The PDK used here is ASAP7 with modified .lib files: the timing, capacitance and power values were changed, while the .lef, .gds and wire RC files are unchanged. All results below are for the modified .lib, and differ from what the original PDK gives.

File: src/rtl/shiftreg_univ.sv
//------------------------------------------------------------------------------
// shiftreg_univ : universal shift register with a WIDTH-bit serial burst mode
// Optional: SHIFTREG_UNIV_PARITY_EN adds combinational output par.
// Rev 1.0
//------------------------------------------------------------------------------
`default_nettype none

module shiftreg_univ #(
  parameter int WIDTH = 8
) (
  input  logic             clk,
  input  logic             rst,
  input  logic [2:0]       mode,
  input  logic             sin,
  input  logic [WIDTH-1:0] pin,
  input  logic             start,
  output logic             sout,
  output logic [WIDTH-1:0] pout,
  output logic             busy,
  output logic             done
`ifdef SHIFTREG_UNIV_PARITY_EN
  ,
  output logic             par
`endif
);

  localparam int CW = $clog2(WIDTH + 1);

  localparam logic [2:0] c_MODE_HOLD  = 3'b000;
  localparam logic [2:0] c_MODE_SHL   = 3'b001;
  localparam logic [2:0] c_MODE_SHR   = 3'b010;
  localparam logic [2:0] c_MODE_LOAD  = 3'b011;
  localparam logic [2:0] c_MODE_ROL   = 3'b100;
  localparam logic [2:0] c_MODE_ROR   = 3'b101;
  localparam logic [2:0] c_MODE_ASR   = 3'b110;
  localparam logic [2:0] c_MODE_HOLD2 = 3'b111;

  localparam logic [CW-1:0] c_CNT_FULL = CW'(WIDTH);
  localparam logic [CW-1:0] c_CNT_ONE  = CW'(1);

  logic [WIDTH-1:0] r_pout;
  logic             r_busy;
  logic             r_done;
  logic [CW-1:0]    r_cnt;

  logic [WIDTH-1:0] w_idle_next;
  logic             w_sout;

  always_comb begin
    w_idle_next = r_pout;
    case (mode)
      c_MODE_HOLD:  w_idle_next = r_pout;
      c_MODE_SHL:   w_idle_next = {r_pout[WIDTH-2:0], sin};
      c_MODE_SHR:   w_idle_next = {sin, r_pout[WIDTH-1:1]};
      c_MODE_LOAD:  w_idle_next = pin;
      c_MODE_ROL:   w_idle_next = {r_pout[WIDTH-2:0], r_pout[WIDTH-1]};
      c_MODE_ROR:   w_idle_next = {r_pout[0], r_pout[WIDTH-1:1]};
      c_MODE_ASR:   w_idle_next = {r_pout[WIDTH-1], r_pout[WIDTH-1:1]};
      c_MODE_HOLD2: w_idle_next = r_pout;
      default:      w_idle_next = r_pout;
    endcase
  end

  // Serial output taps whichever end the current operation shifts out of.
  always_comb begin
    w_sout = 1'b0;
    if (r_busy) begin
      w_sout = r_pout[0];
    end else begin
      case (mode)
        c_MODE_SHL, c_MODE_ROL:             w_sout = r_pout[WIDTH-1];
        c_MODE_SHR, c_MODE_ROR, c_MODE_ASR: w_sout = r_pout[0];
        default:                            w_sout = 1'b0;
      endcase
    end
  end

  always_ff @(posedge clk) begin
    if (rst) begin
      r_pout <= '0;
      r_busy <= 1'b0;
      r_done <= 1'b0;
      r_cnt  <= '0;
    end else if (r_busy) begin
      r_pout <= {sin, r_pout[WIDTH-1:1]};
      r_done <= 1'b0;
      if (r_cnt == c_CNT_ONE) begin
        r_busy <= 1'b0;
        r_done <= 1'b1;
        r_cnt  <= '0;
      end else begin
        r_cnt <= r_cnt - c_CNT_ONE;
      end
    end else if (start) begin
      r_pout <= pin;
      r_busy <= 1'b1;
      r_done <= 1'b0;
      r_cnt  <= c_CNT_FULL;
    end else begin
      r_pout <= w_idle_next;
      r_done <= 1'b0;
    end
  end

  assign pout = r_pout;
  assign busy = r_busy;
  assign done = r_done;
  assign sout = w_sout;

`ifdef SHIFTREG_UNIV_PARITY_EN
  assign par = ^r_pout;
`endif

endmodule

`default_nettype wire

File: config.mk
export PLATFORM = asap7
export DESIGN_NAME = shiftreg_univ
export DESIGN_NICKNAME = d
export VERILOG_FILES = /design/src/rtl/shiftreg_univ.sv
export SDC_FILE = /design/constraint.sdc
export NUM_CORES = 1
export LEC_CHECK = 0
export BC_NLDM_LIB_FILES = /design/modified/asap7sc7p5t_AO_RVT_FF_nldm_211120.lib /design/modified/asap7sc7p5t_INVBUF_RVT_FF_nldm_220122.lib /design/modified/asap7sc7p5t_OA_RVT_FF_nldm_211120.lib /design/modified/asap7sc7p5t_SIMPLE_RVT_FF_nldm_211120.lib /design/modified/asap7sc7p5t_SEQ_RVT_FF_nldm_220123.lib
export BUFFER_PORTS_ARGS = -buffer_cell BUFx2_ASAP7_75t_R
export CORE_UTILIZATION = 40
export CORNER = BC
export DETAILED_ROUTE_END_ITERATION = 8
export PLACE_DENSITY = 0.66
export SLEW_MARGIN = 20
export SYNTH_ARGS = -nofsm -noshare
export SYNTH_HDL_FRONTEND = slang
export SYNTH_SLANG_ARGS = --single-unit
File: constraint.sdc
# times in ps, capacitances in fF
create_clock -name clk -period 160 [get_ports clk]
set_clock_uncertainty 15 [all_clocks]
set_input_delay 16 -clock clk [delete_from_list [all_inputs] [get_ports clk]]
set_output_delay 16 -clock clk [all_outputs]
set_load 2 [all_outputs]
File: asap7_excerpts/config.mk
# From asap7/config.mk (excerpt)
# The design's config.mk overrides what is set with ?=.
export DONT_USE_CELLS          = *x1p*_ASAP7* *xp*_ASAP7*
export DONT_USE_CELLS          += SDF* ICG*
export MIN_ROUTING_LAYER       ?= M2
export MIN_CLK_ROUTING_LAYER   ?= M4
export MAX_ROUTING_LAYER       ?= M7
File: asap7_excerpts/tech.lef
# From asap7/lef/asap7_tech_1x_201209.lef (excerpt)
LAYER M2
  TYPE ROUTING ;
  DIRECTION HORIZONTAL ;
  WIDTH 0.018 ;
  PITCH 0.045 0.036 ;
END M2
LAYER M3
  TYPE ROUTING ;
  DIRECTION VERTICAL ;
  PITCH 0.036 ;
  WIDTH 0.018 ;
END M3
LAYER M4
  TYPE ROUTING ;
  DIRECTION HORIZONTAL ;
  PITCH 0.048 ;
  WIDTH 0.024 ;
END M4
LAYER M5
  TYPE ROUTING ;
  DIRECTION VERTICAL ;
  PITCH 0.048 ;
  WIDTH 0.024 ;
END M5
LAYER M6
  TYPE ROUTING ;
  DIRECTION HORIZONTAL ;
  PITCH 0.064 ;
  WIDTH 0.032 ;
END M6
LAYER M7
  TYPE ROUTING ;
  DIRECTION VERTICAL ;
  PITCH 0.064 ;
  WIDTH 0.032 ;
  TYPE ROUTING ;
  DIRECTION VERTICAL ;
END M7
# From asap7/lef/asap7sc7p5t_28_R_1x_220121a.lef (excerpt)
SITE asap7sc7p5t
  CLASS CORE ;
  SIZE 0.054 BY 0.270 ;
END asap7sc7p5t
File: asap7_excerpts/setRC.tcl
# From asap7/setRC.tcl (excerpt)
# Resistance in kohm and capacitance in fF, per um of wire. Final timing uses extracted values instead.
set_layer_rc -layer M2 -resistance 4.62311E-02 -capacitance 1.84542E-01
set_layer_rc -layer M3 -resistance 3.63251E-02 -capacitance 1.53955E-01
set_layer_rc -layer M4 -resistance 2.03083E-02 -capacitance 1.89434E-01
set_layer_rc -layer M5 -resistance 1.93005E-02 -capacitance 1.71593E-01
set_layer_rc -layer M6 -resistance 1.18619E-02 -capacitance 1.76146E-01
set_layer_rc -layer M7 -resistance 1.25311E-02 -capacitance 1.47030E-01
set_wire_rc -signal -resistance 3.23151E-02 -capacitance 1.73323E-01
set_wire_rc -clock -resistance 5.13971E-02 -capacitance 1.44549E-01
File: asap7_excerpts/modified/cells.lib
/* modified .lib: these are not the original PDK's values */
/* Excerpt of the modified library that the flow read. It holds, for a selection of cell families,
   the type with the most instances after synthesis (run 1). Some cells of the worst setup path
   after synthesis (run 1) are included. Some of that path's arcs have their delay table, with only
   the index points near the path's slews and loads. Of an arc's conditions, only those that set its
   delay on the path are kept. The other tables are samples, cut to their first index points. Units
   and nominal conditions, the same in each file, are given once. Everything else is left out. */
/* /design/modified/asap7sc7p5t_AO_RVT_FF_nldm_211120.lib (modified) */
library (asap7sc7p5t_AO_RVT_FF_nldm_211120) {
  delay_model : table_lookup;
  capacitive_load_unit (1,ff);
  leakage_power_unit : "1pW";
  time_unit : "1ps";
  voltage_unit : "1V";
  input_threshold_pct_fall : 50;
  input_threshold_pct_rise : 50;
  nom_voltage : 0.77;
  output_threshold_pct_fall : 50;
  output_threshold_pct_rise : 50;
  slew_lower_threshold_pct_fall : 10;
  slew_lower_threshold_pct_rise : 10;
  slew_upper_threshold_pct_fall : 90;
  slew_upper_threshold_pct_rise : 90;
  lu_table_template (delay_template_7x7_x1) {
    variable_1 : input_net_transition;
    variable_2 : total_output_net_capacitance;
  }
  power_lut_template (power_template_7x7_x1) {
    variable_1 : input_transition_time;
    variable_2 : total_output_net_capacitance;
  }
  cell (AOI221x1_ASAP7_75t_R) {
    area : 0.20412;
    leakage_power () {
      value : 67.3221;
    }
    pin (Y) {
      direction : output;
      function : "(!A1 * !B1 * !C) + (!A1 * !B2 * !C) + (!A2 * !B1 * !C) + (!A2 * !B2 * !C)";
      timing () {
        related_pin : "A1";
        timing_sense : negative_unate;
        timing_type : combinational;
        cell_rise (delay_template_7x7_x1) {
          index_1 ("5, 10, 20");
          index_2 ("0.72, 1.44, 2.88");
          values ( \
            "7.49287, 9.53292, 13.5453", \
            "8.23871, 10.3045, 14.334", \
            "9.38298, 11.5993, 15.6959" \
          );
        }
      }
      internal_power () {
        related_pin : "C";
        when : "(!A1 * !A2 * !B1 * !B2)";
        rise_power (power_template_7x7_x1) {
          index_1 ("5, 10");
          index_2 ("0.72, 1.44, 2.88");
          values ( \
            "0.271963, 0.275277, 0.278144", \
            "0.265318, 0.268745, 0.270345" \
          );
        }
      }
    }
    pin (A1) {
      direction : input;
      capacitance : 0.995176;
      rise_capacitance : 0.977774;
      fall_capacitance : 0.995176;
    }
    pin (A2) {
      direction : input;
      capacitance : 0.948303;
      rise_capacitance : 0.938124;
      fall_capacitance : 0.948303;
    }
    pin (B1) {
      direction : input;
      capacitance : 0.997619;
      rise_capacitance : 0.981718;
      fall_capacitance : 0.997619;
    }
    pin (B2) {
      direction : input;
      capacitance : 0.955942;
      rise_capacitance : 0.946507;
      fall_capacitance : 0.955942;
    }
    pin (C) {
      direction : input;
      capacitance : 0.972408;
      rise_capacitance : 0.972408;
      fall_capacitance : 0.971209;
    }
  }
}
/* /design/modified/asap7sc7p5t_INVBUF_RVT_FF_nldm_220122.lib (modified) */
library (asap7sc7p5t_INVBUF_RVT_FF_nldm_211120) {
  lu_table_template (delay_template_7x7_x1) {
    variable_1 : input_net_transition;
    variable_2 : total_output_net_capacitance;
  }
  cell (BUFx2_ASAP7_75t_R) {
    area : 0.0729;
    leakage_power () {
      value : 112.202;
    }
    pin (Y) {
      direction : output;
      function : "A";
    }
    pin (A) {
      direction : input;
      capacitance : 0.455863;
      rise_capacitance : 0.455863;
      fall_capacitance : 0.455598;
    }
  }
  cell (BUFx6f_ASAP7_75t_R) {
    area : 0.1458;
    pin (Y) {
      direction : output;
      function : "A";
      timing () {
        related_pin : "A";
        timing_sense : positive_unate;
        timing_type : combinational;
        cell_fall (delay_template_7x7_x1) {
          index_1 ("10, 20");
          index_2 ("5.76, 11.52");
          values ( \
            "11.5378, 13.6637", \
            "13.9252, 16.0122" \
          );
        }
      }
    }
    pin (A) {
      direction : input;
      capacitance : 1.0532;
      rise_capacitance : 1.0532;
      fall_capacitance : 1.0504;
    }
  }
  cell (INVx1_ASAP7_75t_R) {
    area : 0.04374;
    leakage_power () {
      value : 34.8993;
    }
    pin (Y) {
      direction : output;
      function : "!A";
    }
    pin (A) {
      direction : input;
      capacitance : 0.594833;
      rise_capacitance : 0.5948;
      fall_capacitance : 0.594833;
    }
  }
  cell (INVx4_ASAP7_75t_R) {
    area : 0.08748;
    pin (Y) {
      direction : output;
      function : "!A";
      timing () {
        related_pin : "A";
        timing_sense : negative_unate;
        timing_type : combinational;
        cell_rise (delay_template_7x7_x1) {
          index_1 ("5, 10, 20");
          index_2 ("2.88, 5.76");
          values ( \
            "6.55664, 9.14736", \
            "8.41241, 11.4339", \
            "11.0446, 14.9941" \
          );
        }
      }
    }
    pin (A) {
      direction : input;
      capacitance : 2.25617;
      rise_capacitance : 2.25617;
      fall_capacitance : 2.25296;
    }
  }
}
/* /design/modified/asap7sc7p5t_OA_RVT_FF_nldm_211120.lib (modified) */
library (asap7sc7p5t_OA_RVT_FF_nldm_211120) {
  lu_table_template (delay_template_7x7_x1) {
    variable_1 : input_net_transition;
    variable_2 : total_output_net_capacitance;
  }
  power_lut_template (power_template_7x7_x1) {
    variable_1 : input_transition_time;
    variable_2 : total_output_net_capacitance;
  }
  cell (OA211x2_ASAP7_75t_R) {
    area : 0.11664;
    pin (Y) {
      direction : output;
      function : "(A1 * B * C) + (A2 * B * C)";
      timing () {
        related_pin : "B";
        timing_sense : positive_unate;
        timing_type : combinational;
        when : "(A1 * !A2 * C)";
        cell_rise (delay_template_7x7_x1) {
          index_1 ("10, 20, 40");
          index_2 ("1.44, 2.88");
          values ( \
            "27.3061, 31.0408", \
            "30.0817, 33.817", \
            "34.4246, 38.1918" \
          );
        }
      }
    }
    pin (A1) {
      direction : input;
      capacitance : 0.395051;
      rise_capacitance : 0.391746;
      fall_capacitance : 0.395051;
    }
    pin (A2) {
      direction : input;
      capacitance : 0.416406;
      rise_capacitance : 0.416149;
      fall_capacitance : 0.416406;
    }
    pin (B) {
      direction : input;
      capacitance : 0.319022;
      rise_capacitance : 0.319022;
      fall_capacitance : 0.314112;
    }
    pin (C) {
      direction : input;
      capacitance : 0.326501;
      rise_capacitance : 0.326501;
      fall_capacitance : 0.320574;
    }
  }
  cell (OA21x2_ASAP7_75t_R) {
    area : 0.10206;
    leakage_power () {
      value : 99.4501;
    }
    pin (Y) {
      direction : output;
      function : "(A1 * B) + (A2 * B)";
      internal_power () {
        related_pin : "B";
        when : "(!A1 * A2)";
        rise_power (power_template_7x7_x1) {
          index_1 ("5, 10");
          index_2 ("1.44, 2.88");
          values ( \
            "0.207834, 0.217452", \
            "0.202186, 0.211166" \
          );
        }
      }
    }
    pin (A1) {
      direction : input;
      capacitance : 0.451401;
      rise_capacitance : 0.445388;
      fall_capacitance : 0.451401;
    }
    pin (A2) {
      direction : input;
      capacitance : 0.473398;
      rise_capacitance : 0.473398;
      fall_capacitance : 0.473347;
    }
    pin (B) {
      direction : input;
      capacitance : 0.464514;
      rise_capacitance : 0.464514;
      fall_capacitance : 0.459354;
    }
  }
}
/* /design/modified/asap7sc7p5t_SIMPLE_RVT_FF_nldm_211120.lib (modified) */
library (asap7sc7p5t_SIMPLE_RVT_FF_nldm_250407) {
  lu_table_template (delay_template_7x7) {
    variable_1 : input_net_transition;
    variable_2 : total_output_net_capacitance;
  }
  cell (AND2x4_ASAP7_75t_R) {
    area : 0.1458;
    pin (Y) {
      direction : output;
      function : "(A * B)";
      timing () {
        related_pin : "A";
        timing_sense : positive_unate;
        timing_type : combinational;
        cell_rise (delay_template_7x7) {
          index_1 ("5, 10");
          index_2 ("2.88, 5.76");
          values ( \
            "12.3184, 14.4921", \
            "13.1664, 15.3405" \
          );
        }
      }
    }
    pin (A) {
      direction : input;
      capacitance : 0.891349;
      rise_capacitance : 0.891349;
      fall_capacitance : 0.873487;
    }
    pin (B) {
      direction : input;
      capacitance : 0.858967;
      rise_capacitance : 0.857442;
      fall_capacitance : 0.858967;
    }
  }
  cell (AND3x1_ASAP7_75t_R) {
    area : 0.08748;
    cell_leakage_power : 92.8545;
    leakage_power () {
      value : 92.8545;
    }
    pin (Y) {
      direction : output;
      function : "(A * B * C)";
    }
    pin (A) {
      direction : input;
      capacitance : 0.516124;
      rise_capacitance : 0.515413;
      fall_capacitance : 0.516124;
    }
    pin (B) {
      direction : input;
      capacitance : 0.483833;
      rise_capacitance : 0.483833;
      fall_capacitance : 0.475008;
    }
    pin (C) {
      direction : input;
      capacitance : 0.509879;
      rise_capacitance : 0.509879;
      fall_capacitance : 0.500448;
    }
  }
  cell (NAND2x1_ASAP7_75t_R) {
    area : 0.08748;
    cell_leakage_power : 60.6089;
    leakage_power () {
      value : 60.6089;
    }
    pin (Y) {
      direction : output;
      function : "(!A) + (!B)";
    }
    pin (A) {
      direction : input;
      capacitance : 1.10056;
      rise_capacitance : 1.10056;
      fall_capacitance : 1.06622;
    }
    pin (B) {
      direction : input;
      capacitance : 1.10216;
      rise_capacitance : 1.10052;
      fall_capacitance : 1.10216;
    }
  }
  cell (NAND3x2_ASAP7_75t_R) {
    area : 0.2916;
    pin (Y) {
      direction : output;
      function : "(!A) + (!B) + (!C)";
      timing () {
        related_pin : "C";
        timing_sense : negative_unate;
        timing_type : combinational;
        cell_fall (delay_template_7x7) {
          index_1 ("5, 10");
          index_2 ("1.44, 2.88");
          values ( \
            "8.97567, 10.8839", \
            "9.99247, 11.9876" \
          );
        }
      }
    }
    pin (A) {
      direction : input;
      capacitance : 2.94892;
      rise_capacitance : 2.93858;
      fall_capacitance : 2.94892;
    }
    pin (B) {
      direction : input;
      capacitance : 2.87736;
      rise_capacitance : 2.87736;
      fall_capacitance : 2.78579;
    }
    pin (C) {
      direction : input;
      capacitance : 2.66965;
      rise_capacitance : 2.66965;
      fall_capacitance : 2.57043;
    }
  }
  cell (NOR2x1_ASAP7_75t_R) {
    area : 0.08748;
    cell_leakage_power : 43.5793;
    leakage_power () {
      value : 43.5793;
    }
    pin (Y) {
      direction : output;
      function : "(!A * !B)";
      timing () {
        related_pin : "A";
        timing_sense : negative_unate;
        timing_type : combinational;
        cell_rise (delay_template_7x7) {
          index_1 ("5, 10, 20");
          index_2 ("0.72, 1.44");
          values ( \
            "5.49154, 7.02048", \
            "6.47794, 8.05568", \
            "7.74874, 9.62984" \
          );
        }
      }
    }
    pin (A) {
      direction : input;
      capacitance : 1.10033;
      rise_capacitance : 1.06328;
      fall_capacitance : 1.10033;
    }
    pin (B) {
      direction : input;
      capacitance : 1.11523;
      rise_capacitance : 1.11523;
      fall_capacitance : 1.11325;
    }
  }
  cell (OR3x1_ASAP7_75t_R) {
    area : 0.08748;
    cell_leakage_power : 57.5173;
    leakage_power () {
      value : 57.5173;
    }
    pin (Y) {
      direction : output;
      function : "(A) + (B) + (C)";
      timing () {
        related_pin : "A";
        timing_sense : positive_unate;
        timing_type : combinational;
        cell_rise (delay_template_7x7) {
          index_1 ("5, 10, 20");
          index_2 ("0.72, 1.44, 2.88");
          values ( \
            "8.78727, 10.6182, 14.0499", \
            "10.0251, 11.8584, 15.2967", \
            "11.716, 13.5756, 17.061" \
          );
        }
      }
    }
    pin (A) {
      direction : input;
      capacitance : 0.705991;
      rise_capacitance : 0.705991;
      fall_capacitance : 0.704664;
    }
    pin (B) {
      direction : input;
      capacitance : 0.662242;
      rise_capacitance : 0.649577;
      fall_capacitance : 0.662242;
    }
    pin (C) {
      direction : input;
      capacitance : 0.697969;
      rise_capacitance : 0.683816;
      fall_capacitance : 0.697969;
    }
  }
  cell (XOR2x2_ASAP7_75t_R) {
    area : 0.16038;
    cell_leakage_power : 113.558;
    leakage_power () {
      value : 113.558;
    }
    pin (Y) {
      direction : output;
      function : "(A * !B) + (!A * B)";
      timing () {
        related_pin : "A";
        timing_sense : non_unate;
        timing_type : combinational;
        cell_rise (delay_template_7x7) {
          index_1 ("5, 10");
          index_2 ("1.44, 2.88, 5.76");
          values ( \
            "24.175, 26.8806, 31.4864", \
            "25.7107, 28.4206, 33.0254" \
          );
        }
      }
    }
    pin (A) {
      direction : input;
      capacitance : 0.906202;
      rise_capacitance : 0.836034;
      fall_capacitance : 0.906202;
    }
    pin (B) {
      direction : input;
      capacitance : 0.984383;
      rise_capacitance : 0.984383;
      fall_capacitance : 0.978432;
    }
  }
}
/* /design/modified/asap7sc7p5t_SEQ_RVT_FF_nldm_220123.lib (modified) */
library (asap7sc7p5t_SEQ_RVT_FF_nldm_220123) {
  lu_table_template (delay_template_7x7) {
    variable_1 : input_net_transition;
    variable_2 : total_output_net_capacitance;
  }
  power_lut_template (passive_power_template_7x1) {
    variable_1 : input_transition_time;
  }
  cell (DFFHQNx1_ASAP7_75t_R) {
    area : 0.2916;
    leakage_power () {
      value : 207.963;
    }
    pin (QN) {
      direction : output;
      function : "IQN";
      timing () {
        related_pin : "CLK";
        timing_sense : non_unate;
        timing_type : rising_edge;
        cell_fall (delay_template_7x7) {
          index_1 ("5, 10, 20");
          index_2 ("0.72, 1.44, 2.88");
          values ( \
            "37.3764, 41.5152, 48.216", \
            "39.1454, 43.2878, 49.9902", \
            "42.2948, 46.4384, 53.1337" \
          );
        }
      }
    }
    pin (CLK) {
      direction : input;
      capacitance : 0.54811;
      rise_capacitance : 0.543321;
      fall_capacitance : 0.54811;
      internal_power () {
        when : "(!D * !QN)";
        fall_power (passive_power_template_7x1) {
          index_1 ("5, 10, 20");
          values ( \
            "0.598549, 0.593718, 0.589418" \
          );
        }
      }
    }
    pin (D) {
      direction : input;
      capacitance : 0.652417;
      rise_capacitance : 0.652417;
      fall_capacitance : 0.650219;
    }
    ff (IQN,IQNN) {
      clocked_on : "CLK";
      next_state : "!D";
    }
  }
}
Results with the modified .lib:
=== Word level (Yosys, flattened, before mapping) ===
Cells that the tools add are included.
Widths: inputs -> output; s select.

* Add/sub/neg operators: 1
* Equality and inequality tests: 10
* Mux-type cells: 12
* Bitwise gates (word level): 1
* Reduce and logical (&&, ||, !) cells: 7

{| class="wikitable"
|+ Operators with widths
! cell !! number
|-
| $pmux 8 s6 || 1
|-
| $mux 8 || 2
|-
| $eq 3x3->1 const B || 4
|-
| $mux 4 || 3
|-
| $eq 3x2->1 const B || 2
|-
| $reduce_or 2->1 || 3
|-
| $mux 1 || 5
|-
| $eq 4x1->1 const B || 1
|-
| $sub 4x1->4 const B || 1
|-
| $eq 3x1->1 const B || 1
|-
| $logic_not 3->1 || 1
|-
| $ne 3x1->1 const B || 1
|-
| $ne 3x3->1 const B || 1
|-
| $reduce_or 3->1 || 1
|-
| $pmux 1 s2 || 1
|-
| $reduce_and 2->1 || 1
|-
| $reduce_bool 2->1 || 1
|-
| $not 1->1 || 1
|}

* Flip-flop bits (word level): 14
* Input port bits: 15
* Output and inout bits: 11
* Word-level logic and storage cells: 36

=== Depth between registers and ports, before layout ===
Gate-level depths: netlist (run 1).

* Depth after elaboration: 4
* Mapped depth: 7

=== Least setup slack after synthesis (run 1) ===
No wires, ideal clock.

* Kind: register -> register
* From: register r_busy, in the netlist busy
* To: register r_cnt[3]
* Library setup time: 17.1 ps
* Arrival time: 133.4 ps
* Setup slack: -5.5 ps
* Stages on the path, launching flop included: 8
* Path buffers: 2
* Cell sequence: DFFHQNx1 > BUFx6f > INVx4 > AND2x4 > NAND3x2 > NAND2x1 > OA211x2 > BUFx3

* Cells in the longest elaborated chain, start to end: 1
* Elaborated cells on any way between the ends: 2
* Classes of those cells: mux (1); reduce/logical (1)

{| class="wikitable"
|+ Ends and longest elaborated chain
! what !! line !! source
|-
| from (decl) || 42 || <nowiki>logic r_busy;</nowiki>
|-
| from (signal assigned) || 81 || <nowiki>r_busy <= 1'b0;</nowiki>
|-
| from (signal assigned) || 88 || <nowiki>r_busy <= 1'b0;</nowiki>
|-
| from (signal assigned) || 96 || <nowiki>r_busy <= 1'b1;</nowiki>
|-
| $mux 4 / $reduce_bool 2->1 (equally long branches) || -- ||
|-
| to (signal assigned) || 92 || <nowiki>r_cnt <= r_cnt - c_CNT_ONE;</nowiki>
|-
| to (signal assigned) || 98 || <nowiki>r_cnt <= c_CNT_FULL;</nowiki>
|-
| to (decl) || 44 || <nowiki>logic [CW-1:0] r_cnt;</nowiki>
|}

Several ways; a longest one is shown, not always the timed one.
A chain may end at the register's enable or synchronous reset.

=== Worst setup path in the final report (run 1) ===
* From: register r_busy, in the netlist busy
* To: output sout

* Cells in the longest elaborated chain, start to end: 1

{| class="wikitable"
|+ Ends and longest elaborated chain
! what !! line !! source
|-
| $mux 1 || 67 || <nowiki>if (r_busy) begin</nowiki>
|-
| to (decl) || 17 || <nowiki>output logic sout,</nowiki>
|}

Every way passes these cells.

=== The excerpt's cells in the synthesized netlist (run 1) ===
{| class="wikitable"
|+ Instances and area
! library cell !! number !! total area (µm²)
|-
| DFFHQNx1 || 14 || 4.082
|-
| OA21x2 || 13 || 1.327
|-
| AOI221x1 || 11 || 2.245
|-
| AND3x1 || 10 || 0.875
|-
| NOR2x1 || 10 || 0.875
|-
| INVx1 || 10 || 0.437
|-
| OR3x1 || 8 || 0.700
|-
| BUFx2 || 5 || 0.364
|-
| BUFx6f || 4 || 0.583
|-
| NAND2x1 || 4 || 0.350
|-
| AND2x4 || 3 || 0.437
|-
| XOR2x2 || 2 || 0.321
|-
| NAND3x2 || 1 || 0.292
|-
| OA211x2 || 1 || 0.117
|-
| INVx4 || 1 || 0.087
|-
| other types (15) || 43 || 4.534
|-
| all cells || 140 || 17.627
|}

=== Cell delays on the worst setup path before layout (run 1) ===
No wires, ideal clock.

* Kind: register -> register
* Launch clock arrival: 0.0 ps

{| class="wikitable"
|+ Arcs
! library cell !! pins !! transitions !! input slew (ps) !! load (fF) !! cell delay (ps)
|-
| DFFHQNx1 || CLK->QN || rise->fall || 0.0 || 1.05 || 37.5
|-
| BUFx6f || A->Y || fall->fall || 17.3 || 6.78 || 13.7
|-
| INVx4 || A->Y || fall->rise || 7.2 || 2.48 || 7.0
|-
| AND2x4 || A->Y || rise->rise || 8.0 || 4.35 || 13.9
|-
| NAND3x2 || C->Y || rise->fall || 9.5 || 2.75 || 11.7
|-
| NAND2x1 || A->Y || fall->rise || 20.3 || 0.32 || 14.1
|-
| OA211x2 || B->Y || rise->rise || 13.8 || 0.55 || 26.1
|-
| BUFx3 || A->Y || rise->rise || 10.0 || 0.65 || 9.4
|}

* Arrival time: 133.4 ps
* Required time: 127.9 ps
* Setup slack: -5.5 ps

Results with the modified .lib:
==> summary.md, run 1 <==
| Metric | Value |
|---|---|
| Result of the run | `finished, violations left` |
| Failing checks | `negative setup slack` |
| Distinct cell type count after synthesis | `30` |
| Detailed-route wire length | `between 400 and 500 um` |
| Clock tree sinks | `14` |
| Half-perimeter wire length after detailed placement | `between 300 and 400 um` |
| Total via count in the routed design | `1618` |
| Final Worst Setup Slack | `-6.31 ps` |
| Clock-pin slew on the worst setup and hold paths | `~17 ps` |
| Clock root cell | `BUFx2_ASAP7_75t_R` |
| Slowest cell on the critical path | `DFFHQNx1_ASAP7_75t_R` |
| Synthesized area divided by synthesized cell count | `roughly 0.13 um2` |
| Tightest Hold Check Type | `primary input to register` |
| Fin crit share | `1.04` |
| Maximum Capacitance Violations | `0` |
| Number of pins exceeding their max-slew limit in the final report | `0` |
| Max Fclk | `6.01 GHz` |
| Area inside the core boundary | `42.7 um2` |
| Filler cell count | `approximately 240` |
| Startpoint Class | `register` |
| Type of the worst setup path | `register to output pin` |
| Endpoint class of the critical path | `output pin` |
| Synth Net Count | `155` |
| Post-synthesis instance area | `around 18 um2` |
| Final hold slack | `3.71 ps` |
| GR Util All Layers | `0.0731` |
| Standby leakage power | `18.1 nW` |
| Critical Path Fanout Max | `2` |
| Clock buffer depth | `2` |
| Arrival time at the worst endpoint | `135 ps` |
| Slew @ Worst Pin | `between 40 and 50 ps` |
| Ports placed on the boundary | `26` |
| Initial Utilization | `0.413` |
| Post-Place Cells | `228` |
| Register bit total from synthesis | `14` |
| Async S/R FF share, synth | `0` |
| Global-route wire length before repair | `between 700 and 800 um` |
| Synthesized netlist cell count | `140` |
| Grt ovf | `0` |
| Top cell family by delay on the critical path | `flip-flops` |
| Highest ir drop seen on vdd | `5840 uV` |
| CTS H-tree lvls | `1` |
| Number of global-route vias before repair | `roughly 1600` |
| Stage delay of the slowest cell on the critical path | `42 ps` |
| Warnings from Yosys | `1` |
| Top_reg_cell synth | `DFFHQNx1_ASAP7_75t_R` |
| Row Count | `24` |
| Detailed Routing Iterations Pass 1 | `3` |
| Vias per inst | `6.30` |
| Count of buffering cells on the critical path with inverters included | `4` |
| Non-filler instance count after layout | `257` |
| Final net count | `approximately 230` |
| Clock latency on the worst-skew pair | `24 ps` |
| Die H | `8.64 um` |
| Area of the die | `74.6 um2` |
| Endpoint required time on the critical path | `129 ps` |
| Share of post-route cells with drive strength above 1 | `0.555` |
| Sequential fraction of the synthesis area | `0.232` |
| Crit-path cells | `BUFx3, INVx4, BUFx6f, OA21x2, AO21x1, BUFx3` |
| Fin crit period | `about 170 ps` |
| Overall die width | `8.64 um` |
| Drc violations | `0` |
| TritonCTS Buffers | `3` |
| Antenna Violating Nets Remaining | `0` |
| IO buf count | `25` |
| RSZ-0062 raised after global routing | `true` |
| Area added between synthesis and finish | `40.1%` |
| Max-slew headroom | `0.859` |
| Crit-path most repeated cell | `BUFx3_ASAP7_75t_R` |
| WL per Instance | `1.71 um` |
| Pin count of the biggest net entering global routing | `12` |
| Number of inserted diodes | `0` |
| Number of failing setup endpoints in the final timing report | `6` |
| Final-report hold violation count | `0` |
| CTS tree | `done` |
| DRC marker count from the first detailed-route iteration | `16` |
| Weighted congestion reported at the end of routability-driven placement | `0.509` |
| Pwr dens | `20500 nW/um2` |
## layout make-up
| type | instances | area (um2) | share of cell area |
|---|---|---|---|
| well taps | 48 | 1.40 | 0.0567 |
| clock buffers | 4 | 0.452 | 0.0183 |
| flip-flops and latches | 14 | 4.08 | 0.165 |
| multi-input cells | 99 | 11.6 | 0.470 |
| repair buffers | 76 | 6.34 | 0.257 |
| inverters | 16 | 0.816 | 0.0331 |
## metal layers
| layer | wire [um] | up-vias | GRT usage |
|---|---|---|---|
| M1 | - | 649 | - |
| M2 | 161 | 846 | 0.152 |
| M3 | 229 | 108 | 0.159 |
| M4 | 34 | 15 | 0.0136 |
| M5 | 15 | 0 | 0.0262 |
| M6 | 0 | 0 | 0 |
| M7 | 0 | - | 0 |
## per-stage QoR
step	area, um2	util	total power [mW]	TNS [ps]	setup slack, ps
6_report	24.7	0.579	0.505	-12.3	-6.31
5_1_grt	24.7	0.579	0.517	-45.9	-9.79
4_1_cts	24.2	0.568	0.500	-13.1	-5.32
3_5_place_dp	22.2	0.519	0.334	-2.77	-0.984
3_3_place_gp	22.2	0.519	0.332	0	0.941
2_1_floorplan	17.7	-	0.269	-7.25	-3.85
## final timing paths
| check | startpoint | endpoint | slack [ps] | cells after the start |
|---|---|---|---|---|
| setup / recovery | busy | sout | -6 | 6 |
| hold / removal | pin[2] | pout[2] | 4 | 5 |
| setup reg to reg | busy | pout[0] | -3 | 7 |
| hold reg to reg | pout[6] | pout[6] | 32 | 1 |
## cell usage after synthesis, drive strengths merged, types with 2 or more instances
library cell	count	area (um2)
INV	16	0.816
DFFHQN	14	4.08
OA21	13	1.33
AO21	11	0.962
AOI221	11	2.25
BUF	11	1.12
AND2	10	1.05
AND3	10	0.875
NOR2	10	0.875
OR3	8	0.700
AO32	7	0.816
NAND2	4	0.350
AOI21	2	0.233
NAND3	2	0.452
XOR2	2	0.321
## where the power goes
| part | internal, mW | switching, mW | leakage, nW |
|---|---|---|---|
| clock network | 0.101 | 0.0488 | 0.463 |
| logic | 0.137 | 0.0853 | 14.5 |
| registers | 0.121 | 0.0116 | 3.12 |
## cells in the final DEF, fill, tap and decap left out, drive strengths merged, types with 2 or more instances in the layout
cell type,n
OA21,13
DFFHQN,14
OR3,8
XOR2,2
NAND3,2
BUF,80
AO21,11
INV,16
AOI21,2
AOI221,11
AND3,10
AO32,7
AND2,10
NAND2,4
NOR2,10
## flip-flops by register name (all words and copies together), names as in the netlist
name and cells:
done 1, r_cnt 4, busy 1, pout 8
## tightest hold or removal path, stage by stage
cell and delay (ps):
BUFx2_ASAP7_75t_R 8, BUFx2_ASAP7_75t_R 10, BUFx2_ASAP7_75t_R 10, AOI221x1_ASAP7_75t_R 6, AOI221x1_ASAP7_75t_R 8
## cells by family (layout without fill, tap and decap cells)
group,count (synthesis),after routing,synth area share
AO/OA/AOI/OAI,50,50,0.371
AND/OR/NAND/NOR,46,46,0.260
buffers and inverters,27,96,0.110
flip-flops,14,14,0.232
XOR/XNOR,3,3,0.0273
## what timing repair did
item,CTS,global route
resized for setup,3,1
pin swaps,3,2
endpoints found under the hold margin,12,0
hold buffers,15,0
endpoints found under the setup margin,1,10
setup buffers,5,5
Power figures use the tool's default switching activity.
==> inputs of run 2 (changes only) <==
CORE_UTILIZATION = 25   (was 40)
PLACE_DENSITY = 0.48   (was 0.66)
SLEW_MARGIN = 5   (was 20)
Results with the modified .lib:
==> summary.md, run 2 (synthesized netlist as in run 1, its figures left out) <==
| Metric | Value |
|---|---|
| Result of the run | `finished, violations left` |
| Failing checks | `negative setup slack` |
| Area added between synthesis and finish | `44.3%` |
| Max-slew headroom | `0.863 (+0.00360)` |
| Type of the worst setup path | `register to output pin` |
| Detailed-route wire length | `440 um (unchanged)` |
| Standby leakage power | `18.7 nW (+3.4%)` |
| Detailed Routing Iterations Pass 1 | `4 (+1)` |
| Number of pins exceeding their max-slew limit in the final report | `0 (unchanged)` |
| WL per Instance | `1.62 um (-5.5%)` |
| GR Util All Layers | `0.0507 (-0.0224)` |
| DRC marker count from the first detailed-route iteration | `16 (unchanged)` |
| Most common library cell in the layout ignoring fill and taps | `BUFx2_ASAP7_75t_R` |
| RSZ-0062 raised after global routing | `true` |
| Stage delay of the slowest cell on the critical path | `46 ps (+3 ps)` |
| Slew @ Worst Pin | `43.9 ps (-1.15 ps)` |
| Pwr dens | `20000 nW/um2 (-2.1%)` |
| Flip-flop count of the largest register, all copies and words added | `8 (unchanged)` |
| Ports placed on the boundary | `26 (unchanged)` |
| Initial Utilization | `0.260 (-0.153)` |
| Clock root cell | `BUFx2_ASAP7_75t_R` |
| Grt ovf | `0 (unchanged)` |
| Startpoint Class | `register` |
| Weighted congestion reported at the end of routability-driven placement | `0.530 (+4.3%)` |
| IO buf count | `25 (unchanged)` |
| Cell Area, Placed | `22.5 um2 (+1.4%)` |
| Arrival time at the worst endpoint | `139 ps (+4 ps)` |
| Final-report hold violation count | `0 (unchanged)` |
| Count of buffering cells on the critical path with inverters included | `4 (unchanged)` |
| Antenna Violating Nets Remaining | `0 (unchanged)` |
| Max Fclk | `5.88 GHz (-2.2%)` |
| Row Count | `30 (+25%)` |
| Half-perimeter wire length after detailed placement | `334 um (+0.18%)` |
| Final hold slack | `3.24 ps (-0.476 ps)` |
| Number of global-route vias before repair | `1492 (-5.5%)` |
| Clock latency on the worst-skew pair | `24 ps (about the same)` |
| TritonCTS Buffers | `3 (unchanged)` |
| Area inside the core boundary | `67.8 um2 (+59%)` |
| Die H | `10.4 um (+20%)` |
| Total power | `510 uW (+0.84%)` |
| Endpoint required time on the critical path | `129 ps (about the same)` |
| Overall die width | `10.4 um (+20%)` |
| CTS tree | `done` |
| Critical Path Stages | `6 (unchanged)` |
| Top cell family by delay on the critical path | `flip-flops` |
| Number of inserted diodes | `0 (unchanged)` |
| Total non-filler cell area in the finished layout | `25.4 um2 (+3.0%)` |
| Total via count in the routed design | `1606 (-0.74%)` |
| Drc violations | `0 (unchanged)` |
| Critical Path Fanout Max | `2 (unchanged)` |
| Pin count of the biggest net entering global routing | `13 (+1)` |
| Crit-path most repeated cell | `BUFx3_ASAP7_75t_R` |
| CTS H-tree lvls | `1 (unchanged)` |
| Clock tree sinks | `14 (unchanged)` |
| Clock-pin slew on the worst setup and hold paths | `16 ps (about the same)` |
| Crit-path cells | `BUFx3, INVx4, BUFx6f, OA21x2, AO21x1, BUFx3` |
| Number of failing setup endpoints in the final timing report | `6 (unchanged)` |
| Vias per inst | `5.90 (-6.2%)` |
| Final Worst Setup Slack | `-10.1 ps (-3.82 ps)` |
| Fin crit share | `1.06 (+0.0239)` |
| Clock buffer depth | `2 (unchanged)` |
| Endpoint class of the critical path | `output pin` |
| Commonest cells after routing, fill and taps aside | `43 x BUFx2_ASAP7_75t_R, 34 x BUFx3_ASAP7_75t_R, 14 x DFFHQNx1_ASAP7_75t_R` |
| Global-route wire length before repair | `715 um (+0.28%)` |
| Highest ir drop seen on vdd | `3850 uV (-34%)` |
| Final net count | `228 (+1.3%)` |
| Worst hold stages | `5 (unchanged)` |
| Maximum Capacitance Violations | `0 (unchanged)` |
| Area of the die | `108 um2 (+45%)` |
| Number of cell instances on the worst register-to-register path | `7 (unchanged)` |
| Share of post-route cells with drive strength above 1 | `0.561 (+0.00630)` |
| Fin crit period | `170 ps (+3.82 ps)` |
| Tightest Hold Check Type | `primary input to register` |
| Slowest cell on the critical path | `DFFHQNx1_ASAP7_75t_R` |
## run 2: cell types whose count changed in the layout (fill, tap and decap cells not counted)
cell                before  now
AND2x2_ASAP7_75t_R       7    5
AND2x4_ASAP7_75t_R       3    5
BUFx3_ASAP7_75t_R       32   34
BUFx2_ASAP7_75t_R       42   43
BUFx4f_ASAP7_75t_R       1    0
BUFx6f_ASAP7_75t_R       4    5
## run 2: worst register-to-register path, stage by stage (launching register included)
cell and delay, ps:
DFFHQNx1_ASAP7_75t_R 46, BUFx3_ASAP7_75t_R 12, BUFx6f_ASAP7_75t_R 9, AND2x4_ASAP7_75t_R 12, OA21x2_ASAP7_75t_R 28, BUFx6f_ASAP7_75t_R 14, AOI221x1_ASAP7_75t_R 8, AOI221x1_ASAP7_75t_R 10
## run 2: what timing repair did
action                                  4_1_cts  5_1_grt
pin swaps                                     1        6
setup buffers                                 4        7
resized for setup                             6        3
endpoints found under the setup margin        5        8
endpoints found under the hold margin        12        0
hold buffers                                 16        0
## run 2: path summary, 6_finish.rpt
kind           start  slack [ps]       to
max             busy         -10     sout
min           pin[4]           3  pout[4]
max reg2reg     busy          -3  pout[3]
min reg2reg  pout[6]          31  pout[6]
## run 2: power by group
group | internal [mW] | switching (mW) | leakage [nW]
Sequential | 0.121 | 0.0122 | 3.12
Clock | 0.101 | 0.0476 | 0.463
Combinational | 0.143 | 0.0844 | 15.1
## run 2: metrics by stage
| stage | setup TNS, ps | util | std cells | setup WS [ps] |
|---|---|---|---|---|
| 2_1_floorplan | -7.25 | - | 140 | -3.85 |
| 3_3_place_gp | -7.58 | 0.332 | 241 | -1.66 |
| 3_5_place_dp | -21.1 | 0.332 | 241 | -3.73 |
| 4_1_cts | -11.2 | 0.365 | 265 | -11.1 |
| 5_1_grt | -49.2 | 0.375 | 272 | -14.3 |
| 6_report | -14.9 | 0.375 | 272 | -10.1 |
## run 2: layer usage
metal  track usage  routed length, um
M4         0.00776                 32
M5          0.0211                 19
M3          0.0986                210
M6               0                  0
M7               0                  0
M2           0.119                177
## run 2: final cells by class
cell class	instances	area [um2]
Clock buffer	4	0.452
Multi-Input combinational cell	99	11.7
Fill cell	344	42.4
Tap cell	60	1.75
Sequential cell	14	4.08
Timing Repair Buffer	79	6.62
Inverter	16	0.816
==> inputs of run 3 (changes only) <==
CORE_UTILIZATION = 45   (was 25)
PLACE_DENSITY = 0.73   (was 0.48)
Results with the modified .lib:
==> summary.md, run 3 (synthesized netlist as in run 1, its figures left out) <==
| Metric | Value |
|---|---|
| Ports placed on the boundary | `26 (unchanged)` |
| Type of the worst setup path | `register to output pin` |
| Max Fclk | `6.06 GHz (+3.1%)` |
| Fin crit period | `165 ps (-5.16 ps)` |
| RSZ-0062 raised after global routing | `true` |
| Vias per inst | `6.47 (+9.6%)` |
| Most used routing layer in global routing | `M2` |
| Highest ir drop seen on vdd | `5380 uV (+40%)` |
| Final Worst Setup Slack | `-4.97 ps (+5.16 ps)` |
| Detailed Routing Iterations Pass 1 | `3 (-1)` |
| Flip-flop count of the largest register, all copies and words added | `8 (unchanged)` |
| Clock latency on the worst-skew pair | `23 ps (about the same)` |
| Half-perimeter wire length after detailed placement | `314 um (-6.1%)` |
| Most common library cell in the layout ignoring fill and taps | `BUFx2_ASAP7_75t_R` |
| CTS H-tree lvls | `1 (unchanged)` |
| Overall die width | `8.26 um (-21%)` |
| Arrival time at the worst endpoint | `134 ps (-5 ps)` |
| Final-report hold violation count | `0 (unchanged)` |
| Critical Path Fanout Max | `2 (unchanged)` |
| Grt M2 use | `0.173 (+0.0546)` |
| Antenna Violating Nets Remaining | `0 (unchanged)` |
| Global-route wire length before repair | `703 um (-1.7%)` |
| Weighted congestion reported at the end of routability-driven placement | `0.490 (-7.7%)` |
| Clock tree sinks | `14 (unchanged)` |
| Global-route track usage on M4 | `0.0240 (+0.0162)` |
| Standby leakage power | `17.4 nW (-6.7%)` |
| Detailed-route wire length | `424 um (-3.6%)` |
| Result of the run | `finished, violations left` |
| Number of failing setup endpoints in the final timing report | `8 (+2)` |
| Final net count | `219 (-3.9%)` |
| Clock-pin slew on the worst setup and hold paths | `15 ps (about the same)` |
| Endpoint required time on the critical path | `129 ps (about the same)` |
| Slew @ Worst Pin | `43.8 ps (-0.103 ps)` |
| Maximum Capacitance Violations | `0 (unchanged)` |
| WL per Instance | `1.72 um (+6.5%)` |
| Non-filler instance count after layout | `246 (-9.6%)` |
| Share of post-route cells with drive strength above 1 | `0.540 (-0.0217)` |
| Die H | `8.26 um (-21%)` |
| Total via count in the routed design | `1592 (-0.87%)` |
| Row Count | `22 (-27%)` |
| TritonCTS Buffers | `3 (unchanged)` |
| Drc violations | `0 (unchanged)` |
| CTS tree | `done` |
| Startpoint Class | `register` |
| Commonest cells after routing, fill and taps aside | `42 x BUFx2_ASAP7_75t_R, 25 x BUFx3_ASAP7_75t_R, 14 x DFFHQNx1_ASAP7_75t_R` |
| Area of the die | `68.2 um2 (-37%)` |
| Initial Utilization | `0.478 (+0.218)` |
| IO buf count | `25 (unchanged)` |
| Fin crit share | `1.03 (-0.0323)` |
| Setup slack at placement | `-0.983 ps (+2.75 ps)` |
| GR Util All Layers | `0.0804 (+0.0296)` |
| Failing checks | `negative setup slack` |
| Number of pins exceeding their max-slew limit in the final report | `0 (unchanged)` |
| Post-Place Cells | `222 (-7.9%)` |
| Endpoint class of the critical path | `output pin` |
| Clock root cell | `BUFx2_ASAP7_75t_R` |
| DRC marker count from the first detailed-route iteration | `35 (+19)` |
| M3 track demand over resource in global routing | `0.164 (+0.0658)` |
| Pin count of the biggest net entering global routing | `13 (unchanged)` |
| Number of global-route vias before repair | `1580 (+5.9%)` |
| Total power | `432 uW (-15%)` |
| Tightest Hold Check Type | `primary input to register` |
| Max-slew headroom | `0.863 (about the same)` |
| Pwr dens | `18100 nW/um2 (-9.9%)` |
| Number of inserted diodes | `0 (unchanged)` |
| Grt ovf | `0 (unchanged)` |
| Final hold slack | `3.29 ps (+0.0489 ps)` |
| Clock buffer depth | `2 (unchanged)` |
| Area added between synthesis and finish | `35.8%` |
| Area inside the core boundary | `36.9 um2 (-46%)` |
-- run 3: area by class of cell --
type | instances | area (um2)
clock buffer | 3 | 0.219
fill | 209 | 12.9
sequential | 14 | 4.08
multi-input combinational | 99 | 11.7
tap | 44 | 1.28
inverter | 16 | 0.816
timing repair buffer | 70 | 5.88
-- run 3: final timing paths --
path / from / cells past startpoint / slack, ps / end
setup / recovery: busy / 6 / -5 / sout
hold / removal: start / 4 / 3 / r_cnt[2]
setup reg to reg: busy / 7 / -3 / pout[4]
hold reg to reg: pout[6] / 1 / 32 / pout[6]
-- run 3: what timing repair did --
action                                 in CTS  in global routing
gates cloned                                0                  0
gates resized for setup                     6                  1
setup buffers                               4                  2
setup endpoints to repair                   1                  9
endpoints found under the hold margin       9                  0
pin swaps                                   3                  4
hold buffers                               15                  0
-- run 3: metal layers --
layer  vias to the layer above  wire length [um]
M5                           0                14
M7                           -                 0
M1                         635                 -
M6                           0                 0
M2                         839               151
M3                         106               208
M4                          12                50
-- run 3: critical path, cell delays in order, from the launching register on --
cell                  delay (ps)
DFFHQNx1_ASAP7_75t_R          42
BUFx3_ASAP7_75t_R             12
INVx4_ASAP7_75t_R              6
BUFx6f_ASAP7_75t_R             9
OA21x2_ASAP7_75t_R            20
AO21x1_ASAP7_75t_R            11
BUFx3_ASAP7_75t_R             10
-- run 3: power by group --
group / internal [mW] / switching [mW] / total (mW)
Clock: 0.0386 / 0.0447 / 0.0833
Combinational: 0.132 / 0.0847 / 0.216
Sequential: 0.122 / 0.0110 / 0.132
-- run 3: through the flow --
step | cell area [um2] | util | TNS (ps)
floorplan | 17.7 | - | -7.25
finish | 23.9 | 0.649 | -16.7
CTS | 23.7 | 0.643 | -13.0
global route | 23.9 | 0.649 | -48.3
detailed placement | 21.8 | 0.592 | -1.15
global placement | 21.8 | 0.592 | 0
